==> config.mk <==
export PLATFORM = ihp-sg13g2
export DESIGN_NAME = display_arbiter
export DESIGN_NICKNAME = d
export VERILOG_FILES = /design/src/rtl/display_arbiter.sv
export SDC_FILE = /design/constraint.sdc
export NUM_CORES = 1
export LEC_CHECK = 0
export BUFFER_PORTS_ARGS = -buffer_cell sg13g2_buf_2
export CAP_MARGIN = 15
export CORE_ASPECT_RATIO = 1.5
export CORE_MARGIN = 22
export CORE_UTILIZATION = 50
export DETAILED_ROUTE_END_ITERATION = 6
export GPL_TIMING_DRIVEN = 0
export PLACE_DENSITY = 0.79
export SYNTH_ARGS = -nofsm -noshare
export SYNTH_HDL_FRONTEND = slang
export SYNTH_SLANG_ARGS = --single-unit
==> constraint.sdc <==
create_clock -name ck -period 3.2 [get_ports ck]
set_clock_uncertainty 0.1 [all_clocks]
set_input_delay 0 -clock ck [delete_from_list [all_inputs] [get_ports ck]]
set_output_delay 0 -clock ck [all_outputs]
set_load 0.02 [all_outputs]
==> src/rtl/display_arbiter.sv <==
// display_arbiter
//   Shares the eight-digit seven-segment display between two requesters.
//   Round-robin arbitration with a minimum dwell time per owner. Dwell is
//   measured in prescaled ticks. The block sits directly in front of
//   eight_display and drives its seg0..seg7 inputs.
//
// Ports
//   ck           system clock; all state updates on posedge ck
//   rst          synchronous reset, active-high
//   req0, req1   level requests, held for the whole period of use
//   data0, data1 packed digit codes: [3:0]=seg0 ... [31:28]=seg7
//   gnt0, gnt1   registered ownership flags; at most one is set
//   busy         gnt0 | gnt1
//   seg0..seg7   registered digit codes; BLANK when nobody owns the display
module display_arbiter #(
    parameter logic [26:0] TICK_DIV = 27'd49_999_999,
    parameter logic [3:0]  DWELL    = 4'd4,
    parameter logic [3:0]  BLANK    = 4'h0
) (
    input  logic        ck,
    input  logic        rst,
    input  logic        req0,
    input  logic [31:0] data0,
    input  logic        req1,
    input  logic [31:0] data1,
    output logic        gnt0,
    output logic        gnt1,
    output logic        busy,
    output logic [3:0]  seg0,
    output logic [3:0]  seg1,
    output logic [3:0]  seg2,
    output logic [3:0]  seg3,
    output logic [3:0]  seg4,
    output logic [3:0]  seg5,
    output logic [3:0]  seg6,
    output logic [3:0]  seg7
);

    typedef enum logic [1:0] {IDLE, OWN0, OWN1} state_t;

    state_t      state;
    state_t      state_nxt;
    logic [26:0] tick_cnt;
    logic        tick;
    logic [3:0]  dwell;
    logic        last;       // last-served requester
    logic        dwell_done;
    logic [31:0] seg_q;
    logic [31:0] seg_nxt;

    assign tick       = (tick_cnt == TICK_DIV);
    assign dwell_done = (dwell == DWELL);

    // NOTE: every output of this block is assigned a default first,
    // so no path leaves a value unassigned and no latch can be inferred.
    always_comb begin
        state_nxt = state;
        case (state)
            IDLE: begin
                if (req0 && req1)
                    state_nxt = last ? OWN0 : OWN1;
                else if (req0)
                    state_nxt = OWN0;
                else if (req1)
                    state_nxt = OWN1;
            end
            OWN0: begin
                if (!req0)
                    state_nxt = req1 ? OWN1 : IDLE;
                else if (req1 && dwell_done)
                    state_nxt = OWN1;
            end
            OWN1: begin
                if (!req1)
                    state_nxt = req0 ? OWN0 : IDLE;
                else if (req0 && dwell_done)
                    state_nxt = OWN0;
            end
            default: state_nxt = IDLE;
        endcase
    end

    // Segments follow the next-state owner, so the digits and gnt change together.
    always_comb begin
        case (state_nxt)
            OWN0:    seg_nxt = data0;
            OWN1:    seg_nxt = data1;
            default: seg_nxt = {8{BLANK}};
        endcase
    end

    // NOTE: sequential state uses non-blocking assignments. Every register
    // then samples values from before the edge, whatever the statement order.
    always_ff @(posedge ck) begin
        if (rst) begin
            state    <= IDLE;
            gnt0     <= 1'b0;
            gnt1     <= 1'b0;
            tick_cnt <= '0;
            dwell    <= '0;
            last     <= 1'b1;
            seg_q    <= {8{BLANK}};
        end else begin
            // The prescaler free-runs and grants never reset it.
            tick_cnt <= tick ? '0 : tick_cnt + 27'd1;
            state    <= state_nxt;
            gnt0     <= (state_nxt == OWN0);
            gnt1     <= (state_nxt == OWN1);
            seg_q    <= seg_nxt;

            // On entry to a new owner, dwell restarts at 0 and any tick
            // on that same edge is discarded.
            if (state_nxt == IDLE) begin
                dwell <= '0;
            end else if (state_nxt != state) begin
                dwell <= '0;
                last  <= (state_nxt == OWN1);
            end else if (tick && !dwell_done) begin
                dwell <= dwell + 4'd1;
            end
        end
    end

    assign busy = gnt0 | gnt1;

    assign seg0 = seg_q[3:0];
    assign seg1 = seg_q[7:4];
    assign seg2 = seg_q[11:8];
    assign seg3 = seg_q[15:12];
    assign seg4 = seg_q[19:16];
    assign seg5 = seg_q[23:20];
    assign seg6 = seg_q[27:24];
    assign seg7 = seg_q[31:28];

endmodule

After elaboration in Yosys (flattened, before gate mapping)

Index checks and enable logic that the tools add are counted.

Bits in registers: 68
Input bits: 68
Output and inout bits: 35

$add $sub $neg: 2
Equality and inequality tests: 7
Mux-type cells: 12
Bitwise logic cells: 2
Reduce and logical (&&, ||, !) cells: 10

Operators with widths:

| operator                | number |
|---|---|
| $pmux W32 S2            | 1 |
| $add A27 B1 Y27 const B | 1 |
| $eq A27 B26 Y1 const B  | 1 |
| $mux W2                 | 9 |
| $pmux W2 S3             | 1 |
| $add A4 B1 Y4 const B   | 1 |
| $eq A2 B1 Y1 const B    | 2 |
| $eq A2 B2 Y1 const B    | 2 |
| $eq A4 B3 Y1 const B    | 1 |
| $logic_and A1 B1 Y1     | 4 |
| $logic_not A2 Y1        | 2 |
| $reduce_or A3 Y1        | 1 |
| $ne A2 B2 Y1            | 1 |
| $reduce_and A2 Y1       | 1 |
| $reduce_or A2 Y1        | 1 |
| $logic_not A1 Y1        | 1 |
| $mux W1                 | 1 |
| $not A1 Y1              | 1 |
| $or A1 B1 Y1            | 1 |

Longest topological paths before layout

Gate-level depths: netlist of run 1.

Word-level depth: 8
Gate-level depth with buffers: 8
Mapped depth without buffers: 5

Worst setup path after synthesis of run 1

OpenSTA, ideal clock, no wires.

Path type: register to register
Start: reg tick_cnt[0]
End: reg tick_cnt[12]
Setup time: 0.121 ns
Data arrival time: 1.133 ns
Required time: 2.979 ns
Slack: 1.846 ns
Stages on the path, launching flop included: 8
Period minus slack after synthesis: 1.354 ns
Path through: dfrbpq_1 -> and4_2 -> nand4_1 -> or4_1 -> buf_4 -> nand2_2 -> buf_8 -> nor2_2

Longest elaborated chain between the ends: 2
Elaborated cells between the ends (all ways): 3
Classes of those cells: 1 x add/sub; 1 x eq/ne; 1 x reduce/logical

RTL lines:

| item                                                    | RTL line | source |
|---|---|---|
| start: declaration                                      | 43       | `logic [26:0] tick_cnt;` |
| start signal: assignment                                | 105      | `tick_cnt <= tick ? '0 : tick_cnt + 27'd1;` |
| branches (longest 2 deep; another with $add A27 B1 Y27) | -        |  |

Several ways; the timed one is not identified.
A chain may end at the register's enable or synchronous reset.

==> run_summary.xml, run 1 <==
<?xml version="1.0" encoding="UTF-8"?>
<metrics>
  <group name="synthesis">
    <metric name="synth_seq_cells" unit="">66</metric>
    <metric name="yosys_warnings" unit="">1</metric>
    <metric name="syn-cell-area" unit="mm²">0.00562</metric>
    <metric name="netlist_instances" unit="">300</metric>
    <metric name="most_area_hungry_cell_type_in_the_yosys_netlist" unit="">dfrbpq_1</metric>
    <metric name="synth_cell_types" unit="">32</metric>
    <metric name="mean_instance_size_in_the_synthesized_netlist" unit="µm²">18.7</metric>
    <metric name="post-synth-top-area-fraction" unit="">0.576</metric>
    <metric name="synth.yosys.seq_area_share" unit="">0.576</metric>
    <metric name="synth_top_cells_by_area" unit="">dfrbpq_1 (58%), a22oi_1 (6.6%), nor2_1 (5.8%), nor2_2 (3.9%), xnor2_1 (3.4%)</metric>
  </group>
  <group name="power">
    <metric name="p_per_area" unit="mW/mm²">237</metric>
    <metric name="worst_ir_drop_vdd" unit="V">0.00287</metric>
    <metric name="cellLeakagePower" unit="µW">0.238</metric>
  </group>
  <group name="setup_path">
    <metric name="timing.rr.end" unit="">seg_q[26]</metric>
    <metric name="criticalPathCategory" unit="">reg -&gt; reg</metric>
    <metric name="required_time_of_the_critical_path" unit="ns">3.29</metric>
    <metric name="r2r_cells" unit="">11</metric>
    <metric name="worst_r2r_startpoint" unit="">gnt0</metric>
    <metric name="worst-endpoint-arrival" unit="ns">2.27</metric>
    <metric name="reg2reg_setup_slack" unit="ns">1.02</metric>
    <metric name="cp_max_fo" unit="">8</metric>
    <metric name="critical_path.startpoint_type" unit="">flip-flop</metric>
    <metric name="worst_setup_path_end_kind" unit="">flip-flop</metric>
  </group>
  <group name="die">
    <metric name="die-width" unit="µm">131</metric>
    <metric name="initial_core_util" unit="">0.506</metric>
    <metric name="die_area" unit="mm²">0.0227</metric>
    <metric name="core_area" unit="mm²">0.0111</metric>
    <metric name="tap-cell-count" unit="">0</metric>
    <metric name="dieHeight" unit="µm">174</metric>
    <metric name="pin_count" unit="">103</metric>
    <metric name="num_rows" unit="">34</metric>
  </group>
  <group name="finish">
    <metric name="design_area" unit="mm²">0.00868</metric>
    <metric name="fin_cells" unit="">579</metric>
    <metric name="most_common_cell_after_layout_fill_and_taps_aside" unit="">buf_2</metric>
    <metric name="num_antenna_cells" unit="">0</metric>
    <metric name="area_delta_synth_final" unit="%">54.4</metric>
    <metric name="most-common-layout-cells" unit="">buf_2 (109), dlygate4sd3_1 (67), dfrbpq_1 (66), tiehi (66), nor2_1 (45)</metric>
    <metric name="layout.nets" unit="">635</metric>
    <metric name="post_route_cells_drive_above_1_share" unit="">0.263</metric>
  </group>
  <group name="clocking">
    <metric name="htree_levels" unit="">4</metric>
    <metric name="cts-hold-fix-buffers" unit="">67</metric>
    <metric name="cts.sinks" unit="">66</metric>
    <metric name="cts_made_buffers" unit="">17</metric>
    <metric name="tritoncts" unit="">built</metric>
    <metric name="cts.clk_slew.worst_paths" unit="ns">0.03</metric>
    <metric name="clk_path_buf_depth" unit="">2</metric>
    <metric name="post-cts-setup-buffers" unit="">0</metric>
    <metric name="ctsResizeCount" unit="">0</metric>
    <metric name="clock_latency" unit="ns">0.33</metric>
    <metric name="root_buffer" unit="">buf_4</metric>
  </group>
  <group name="sta">
    <metric name="final-setup-viol-count" unit="">0</metric>
    <metric name="tightest_slew" unit="ns">0.269</metric>
    <metric name="timing.slew.headroom" unit="">0.893</metric>
    <metric name="final_hold_violations" unit="">0</metric>
    <metric name="setup_ws" unit="ns">1.02</metric>
    <metric name="timing.fmax" unit="GHz">0.460</metric>
    <metric name="tns" unit="ns">0</metric>
    <metric name="drv_fanout" unit="">1</metric>
    <metric name="rsz_0062_raised_after_global_routing" unit="">false</metric>
    <metric name="finalWorstPathRequiredPeriod" unit="ns">2.18</metric>
    <metric name="maxSlewViolCount" unit="">0</metric>
    <metric name="final.period_utilization" unit="">0.680</metric>
  </group>
  <group name="run_status">
    <metric name="failed_checks" unit="">fanout limit</metric>
    <metric name="status" unit="">complete, but fails checks</metric>
  </group>
  <group name="worst_hold_path">
    <metric name="worst_hold_end" unit="">seg_q[28]</metric>
    <metric name="hp-class" unit="">in -&gt; reg</metric>
    <metric name="min_path_cells" unit="">4</metric>
    <metric name="min_from" unit="">data1[28]</metric>
  </group>
  <group name="global_route">
    <metric name="grt_max_degree" unit="">17</metric>
    <metric name="grt_overflow_total" unit="">0</metric>
    <metric name="grt_antenna_before_repair" unit="">0</metric>
    <metric name="number_of_global_route_vias_before_repair" unit="">3358</metric>
    <metric name="global_route.usage.total" unit="">0.104</metric>
    <metric name="grt_first_pass_wirelength" unit="mm">25.4</metric>
  </group>
  <group name="route">
    <metric name="length_of_routed_wiring_on_metal2" unit="mm">8.97</metric>
    <metric name="via_per_inst" unit="">5.89</metric>
    <metric name="detailroute.via_count" unit="">3408</metric>
    <metric name="drt-pass1-iter-count" unit="">4</metric>
    <metric name="drc_violations" unit="">0</metric>
    <metric name="drtIter0Drc" unit="">306</metric>
    <metric name="residual_antenna_violating_net_count_after_detailed_routing" unit="">0</metric>
    <metric name="totalWireLength" unit="mm">17.0</metric>
    <metric name="post_drt_wl_per_cell" unit="µm">29.3</metric>
    <metric name="metal4_wirelength" unit="mm">1.49</metric>
    <metric name="routed_wl_metal3" unit="mm">6.51</metric>
  </group>
  <group name="placed_design">
    <metric name="placement.io_buffers" unit="">101</metric>
    <metric name="placed_cells_incl_taps" unit="">481</metric>
    <metric name="dp_hpwl" unit="mm">9.40</metric>
    <metric name="pre_cts_slack" unit="ns">1.38</metric>
    <metric name="finalWeightedCongestion" unit="">0.594</metric>
    <metric name="placed_cell_area" unit="mm²">0.00712</metric>
  </group>
  <group name="run">
    <metric name="cap_viol_max_count" unit="">0</metric>
  </group>
</metrics>
==> metal layers <==
| metal | vias up | part of all wire | GRT usage |
|---|---|---|---|
| Metal2 | 1614 | 0.53 | 0.288 |
| Metal1 | 1583 | - | - |
| Metal5 | - | 0 | 0 |
| Metal4 | 0 | 0.088 | 0.0123 |
| Metal3 | 211 | 0.38 | 0.136 |
==> cell type report <==
| cell class | instances | area (µm²) |
|---|---|---|
| plain buffers | 16 | 171 |
| clock buffers | 17 | 392 |
| clock inverters | 14 | 76.2 |
| fillers | 372 | 2430 |
| inverters | 6 | 32.7 |
| multi-input cells | 211 | 2180 |
| flip-flops and latches | 66 | 3230 |
| tie cells | 66 | 479 |
| repair buffers | 183 | 2120 |
==> cells in the mapped netlist (all sizes together) <==
cell type	n
a21o	2
a21oi	6
a221oi	1
a22oi	34
and2	5
and3	4
and4	4
buf	16
dfrbpq	66
inv	6
nand2	15
nand3	8
nand3b	2
nand4	14
nor2	65
nor2b	4
nor3	2
nor4	6
o21ai	4
or2	4
or3	3
or4	2
tiehi	1
xnor2	13
xor2	13
==> through the flow <==
stage,total power [µW],hold slack [ns],utilization
floorplan,1250,0.0143,-
global placement,1320,0.0826,0.631
detailed placement,1320,0.0308,0.641
CTS,2020,0.100,0.782
global route,2110,0.115,0.782
finish,2060,0.129,0.782
==> power breakdown <==
part           switching [µW]  internal [µW]  total, µW
sequential               10.3           1150       1160
combinational             117            133        251
clock                     251            390        640
total                     378           1680       2060
==> registers in the layout, indices dropped and copies added (netlist names) <==
name	count
seg_q	32
tick_cnt	27
dwell	4
gnt0	1
gnt1	1
last	1
==> kinds of logic (layout without fill, tap and decap cells) <==
kind of cell | after synthesis | count (layout) | share of synthesized area
AOI/OAI and AO/OA | 47 | 47 | 0.0889
xor gates and xnor gates | 26 | 26 | 0.0672
buffers and inverters | 22 | 236 | 0.0362
and+or+nand+nor | 138 | 138 | 0.231
other | 1 | 66 | 0.00129
DFF | 66 | 66 | 0.576
==> worst max-delay path, cell delays in order, from the launching register on <==
cell and delay [ns]:
dfrbpq_1 0.19, buf_1 0.09, buf_1 0.17, nor2b_1 0.09
a221oi_1 0.16, and3_1 0.16, buf_2 0.12, buf_1 0.12
buf_1 0.19, a22oi_1 0.12, dlygate4sd3_1 0.41, nor2_1 0.11
==> how the worst max path moves through the flow <==
stage              endpoint  slack [ns]   startpoint  depth (start not counted)
6_report          seg_q[26]        1.02         gnt0                         11
5_1_grt           seg_q[26]        0.88         gnt0                         11
4_1_cts            seg_q[6]        1.23         gnt0                         11
3_5_place_dp    tick_cnt[7]        1.38  tick_cnt[0]                          8
3_3_place_gp   tick_cnt[12]        1.68  tick_cnt[0]                          7
2_1_floorplan  tick_cnt[12]        1.85  tick_cnt[0]                          7
(Power assumes the default switching activity.)
==> run 2: changes to the inputs <==
clock period = 2.2 ns   (was 3.2 ns; I/O delays follow)
==> run_summary.xml, run 2 (synthesized netlist as in run 1, its figures left out) <==
<?xml version="1.0" encoding="UTF-8"?>
<metrics>
  <group name="sta">
    <metric name="final-setup-viol-count" unit="">0</metric>
    <metric name="final.period_utilization" unit="">0.927</metric>
    <metric name="finalWorstPathRequiredPeriod" unit="ns">2.04</metric>
    <metric name="tns" unit="ns">0</metric>
    <metric name="final_hold_violations" unit="">0</metric>
    <metric name="timing.slew.headroom" unit="">0.892</metric>
    <metric name="rsz_0062_raised_after_global_routing" unit="">false</metric>
    <metric name="tightest_slew" unit="ns">0.272</metric>
    <metric name="maxSlewViolCount" unit="">0</metric>
    <metric name="drv_fanout" unit="">1</metric>
    <metric name="timing.fmax" unit="GHz">0.490</metric>
  </group>
  <group name="clocking">
    <metric name="htree_levels" unit="">4</metric>
    <metric name="clk_path_buf_depth" unit="">2</metric>
    <metric name="root_buffer" unit="">buf_4</metric>
    <metric name="cts_made_buffers" unit="">17</metric>
    <metric name="tritoncts" unit="">built</metric>
    <metric name="clock_latency" unit="ns">0.33</metric>
    <metric name="cts.clk_slew.worst_paths" unit="ns">0.03</metric>
    <metric name="cts.sinks" unit="">66</metric>
    <metric name="post-cts-setup-buffers" unit="">0</metric>
  </group>
  <group name="route">
    <metric name="drt-pass1-iter-count" unit="">4</metric>
    <metric name="drtIter0Drc" unit="">269</metric>
    <metric name="routed_wl_metal3" unit="mm">6.54</metric>
    <metric name="metal4_wirelength" unit="mm">1.56</metric>
    <metric name="post_drt_wl_per_cell" unit="µm">29.5</metric>
    <metric name="totalWireLength" unit="mm">17.1</metric>
    <metric name="residual_antenna_violating_net_count_after_detailed_routing" unit="">0</metric>
    <metric name="drc_violations" unit="">0</metric>
    <metric name="detailroute.via_count" unit="">3372</metric>
    <metric name="via_per_inst" unit="">5.82</metric>
    <metric name="length_of_routed_wiring_on_metal2" unit="mm">8.96</metric>
  </group>
  <group name="setup_path">
    <metric name="cp_max_fo" unit="">8</metric>
    <metric name="worst_path_dominant_cell_family" unit="">buffers and inverters</metric>
    <metric name="worst-endpoint-arrival" unit="ns">2.13</metric>
    <metric name="worst_setup_path_end_kind" unit="">flip-flop</metric>
    <metric name="critPathMostFrequentCell" unit="">buf_2</metric>
    <metric name="worst_path_largest_cell_delay" unit="ns">0.40</metric>
    <metric name="critical_path.startpoint_type" unit="">flip-flop</metric>
    <metric name="required_time_of_the_critical_path" unit="ns">2.29</metric>
    <metric name="crit_buf_inv" unit="">4</metric>
    <metric name="crit_path_cell_trace" unit="">nor2_1, a21o_1, and4_1, buf_2, buf_2, buf_2, a22oi_1, dlygate4sd3_1, nor2_1</metric>
    <metric name="critical-path-slowest-cell" unit="">dlygate4sd3_1</metric>
    <metric name="criticalPathCategory" unit="">reg -&gt; reg</metric>
  </group>
  <group name="run_status">
    <metric name="status" unit="">complete, but fails checks</metric>
    <metric name="failed_checks" unit="">fanout limit</metric>
  </group>
  <group name="placed_design">
    <metric name="dp_hpwl" unit="mm">9.40</metric>
    <metric name="placement.io_buffers" unit="">101</metric>
    <metric name="finalWeightedCongestion" unit="">0.594</metric>
    <metric name="placed_cells_incl_taps" unit="">481</metric>
  </group>
  <group name="die">
    <metric name="die-width" unit="µm">131</metric>
    <metric name="core_area" unit="mm²">0.0111</metric>
    <metric name="initial_core_util" unit="">0.506</metric>
    <metric name="die_area" unit="mm²">0.0227</metric>
    <metric name="tap-cell-count" unit="">0</metric>
    <metric name="pin_count" unit="">103</metric>
    <metric name="num_rows" unit="">34</metric>
    <metric name="dieHeight" unit="µm">174</metric>
  </group>
  <group name="finish">
    <metric name="most_flop_heavy_register" unit="">seg_q</metric>
    <metric name="most_common_cell_after_layout_fill_and_taps_aside" unit="">buf_2</metric>
    <metric name="largestRegisters" unit="">seg_q (32), tick_cnt (27), dwell (4)</metric>
    <metric name="area_delta_synth_final" unit="%">54.7</metric>
    <metric name="layout.nets" unit="">635</metric>
    <metric name="largest_register_ffs" unit="">32</metric>
    <metric name="most-common-layout-cells" unit="">buf_2 (116), dlygate4sd3_1 (67), dfrbpq_1 (66), tiehi (66), nor2_1 (45)</metric>
    <metric name="post_route_cells_drive_above_1_share" unit="">0.276</metric>
    <metric name="fin_cells" unit="">579</metric>
    <metric name="num_antenna_cells" unit="">0</metric>
  </group>
  <group name="global_route">
    <metric name="grt_max_degree" unit="">17</metric>
    <metric name="grt_overflow_total" unit="">0</metric>
    <metric name="number_of_global_route_vias_before_repair" unit="">3358</metric>
    <metric name="grt_first_pass_wirelength" unit="mm">25.4</metric>
    <metric name="grt_antenna_before_repair" unit="">0</metric>
    <metric name="global_route.usage.total" unit="">0.104</metric>
  </group>
  <group name="power">
    <metric name="p_per_area" unit="mW/mm²">344</metric>
    <metric name="cellLeakagePower" unit="µW">0.236</metric>
    <metric name="power.share.switching" unit="">0.184</metric>
    <metric name="worst_ir_drop_vdd" unit="V">0.00285</metric>
    <metric name="comb_power_share" unit="">0.123</metric>
    <metric name="internal-power" unit="µW">2440</metric>
    <metric name="netSwitchingPower" unit="µW">551</metric>
    <metric name="share_clk_of_total_power" unit="">0.311</metric>
    <metric name="power.share.sequential" unit="">0.566</metric>
  </group>
  <group name="worst_hold_path">
    <metric name="hp-class" unit="">in -&gt; reg</metric>
  </group>
  <group name="run">
    <metric name="cap_viol_max_count" unit="">0</metric>
  </group>
</metrics>
==> run 2: metrics by stage <==
stage | hold slack [ns] | power, µW | setup slack, ns | utilization | instance area [µm²]
2_1_floorplan | 0.0143 | 1820 | 0.846 | - | 6090
3_3_place_gp | 0.0826 | 1910 | 0.681 | 0.631 | 7010
3_5_place_dp | 0.0308 | 1930 | 0.385 | 0.641 | 7120
4_1_cts | 0.100 | 2940 | 0.234 | 0.782 | 8680
5_1_grt | 0.115 | 3080 | 0.0194 | 0.783 | 8690
6_report | 0.126 | 2990 | 0.161 | 0.783 | 8690
==> run 2: power by group through the flow <==
| stage | Combinational, µW | Clock (µW) | Sequential [µW] |
|---|---|---|---|
| finish | 368 | 931 | 1690 |
| global route | 387 | 995 | 1690 |
| CTS | 327 | 925 | 1690 |
| detailed placement | 219 | 0 | 1710 |
| global placement | 207 | 0 | 1710 |
| floorplan | 89.2 | 0 | 1730 |
==> run 2: worst paths after layout <==
kind	from	to	slack, ns	cells past startpoint
worst max-delay path	dwell[0]	seg_q[26]	0.16	9
worst min-delay path	data1[19]	seg_q[19]	0.13	4
worst max register to register	dwell[0]	seg_q[26]	0.16	9
worst min register to register	dwell[3]	dwell[3]	0.23	2
==> run 2: tightest hold or removal path, cell delays in order <==
cell,delay [ns]
buf_2,0.06
a22oi_1,0.06
dlygate4sd3_1,0.37
nor2_1,0.04
==> run 2: routing by layer <==
layer | share of wire | global-route usage | vias up
Metal1 | - | - | 1580
Metal2 | 0.53 | 0.288 | 1582
Metal3 | 0.38 | 0.136 | 210
Metal4 | 0.091 | 0.0123 | 0
Metal5 | 0 | 0 | -
==> run 2: final cells by class <==
| class | instances | area, µm² |
|---|---|---|
| flip-flops and latches | 66 | 3230 |
| fillers | 379 | 2410 |
| multi-input cells | 211 | 2180 |
| repair buffers | 183 | 2130 |
| tie cells | 66 | 479 |
| clock buffers | 17 | 392 |
| plain buffers | 16 | 171 |
| clock inverters | 14 | 76.2 |
| inverters | 6 | 32.7 |
==> run 2: repair_timing <==
action	4_1_cts	5_1_grt
hold buffers	67	0
setup endpoints to repair	0	20
hold endpoints to repair	38	0
resized for setup	0	8
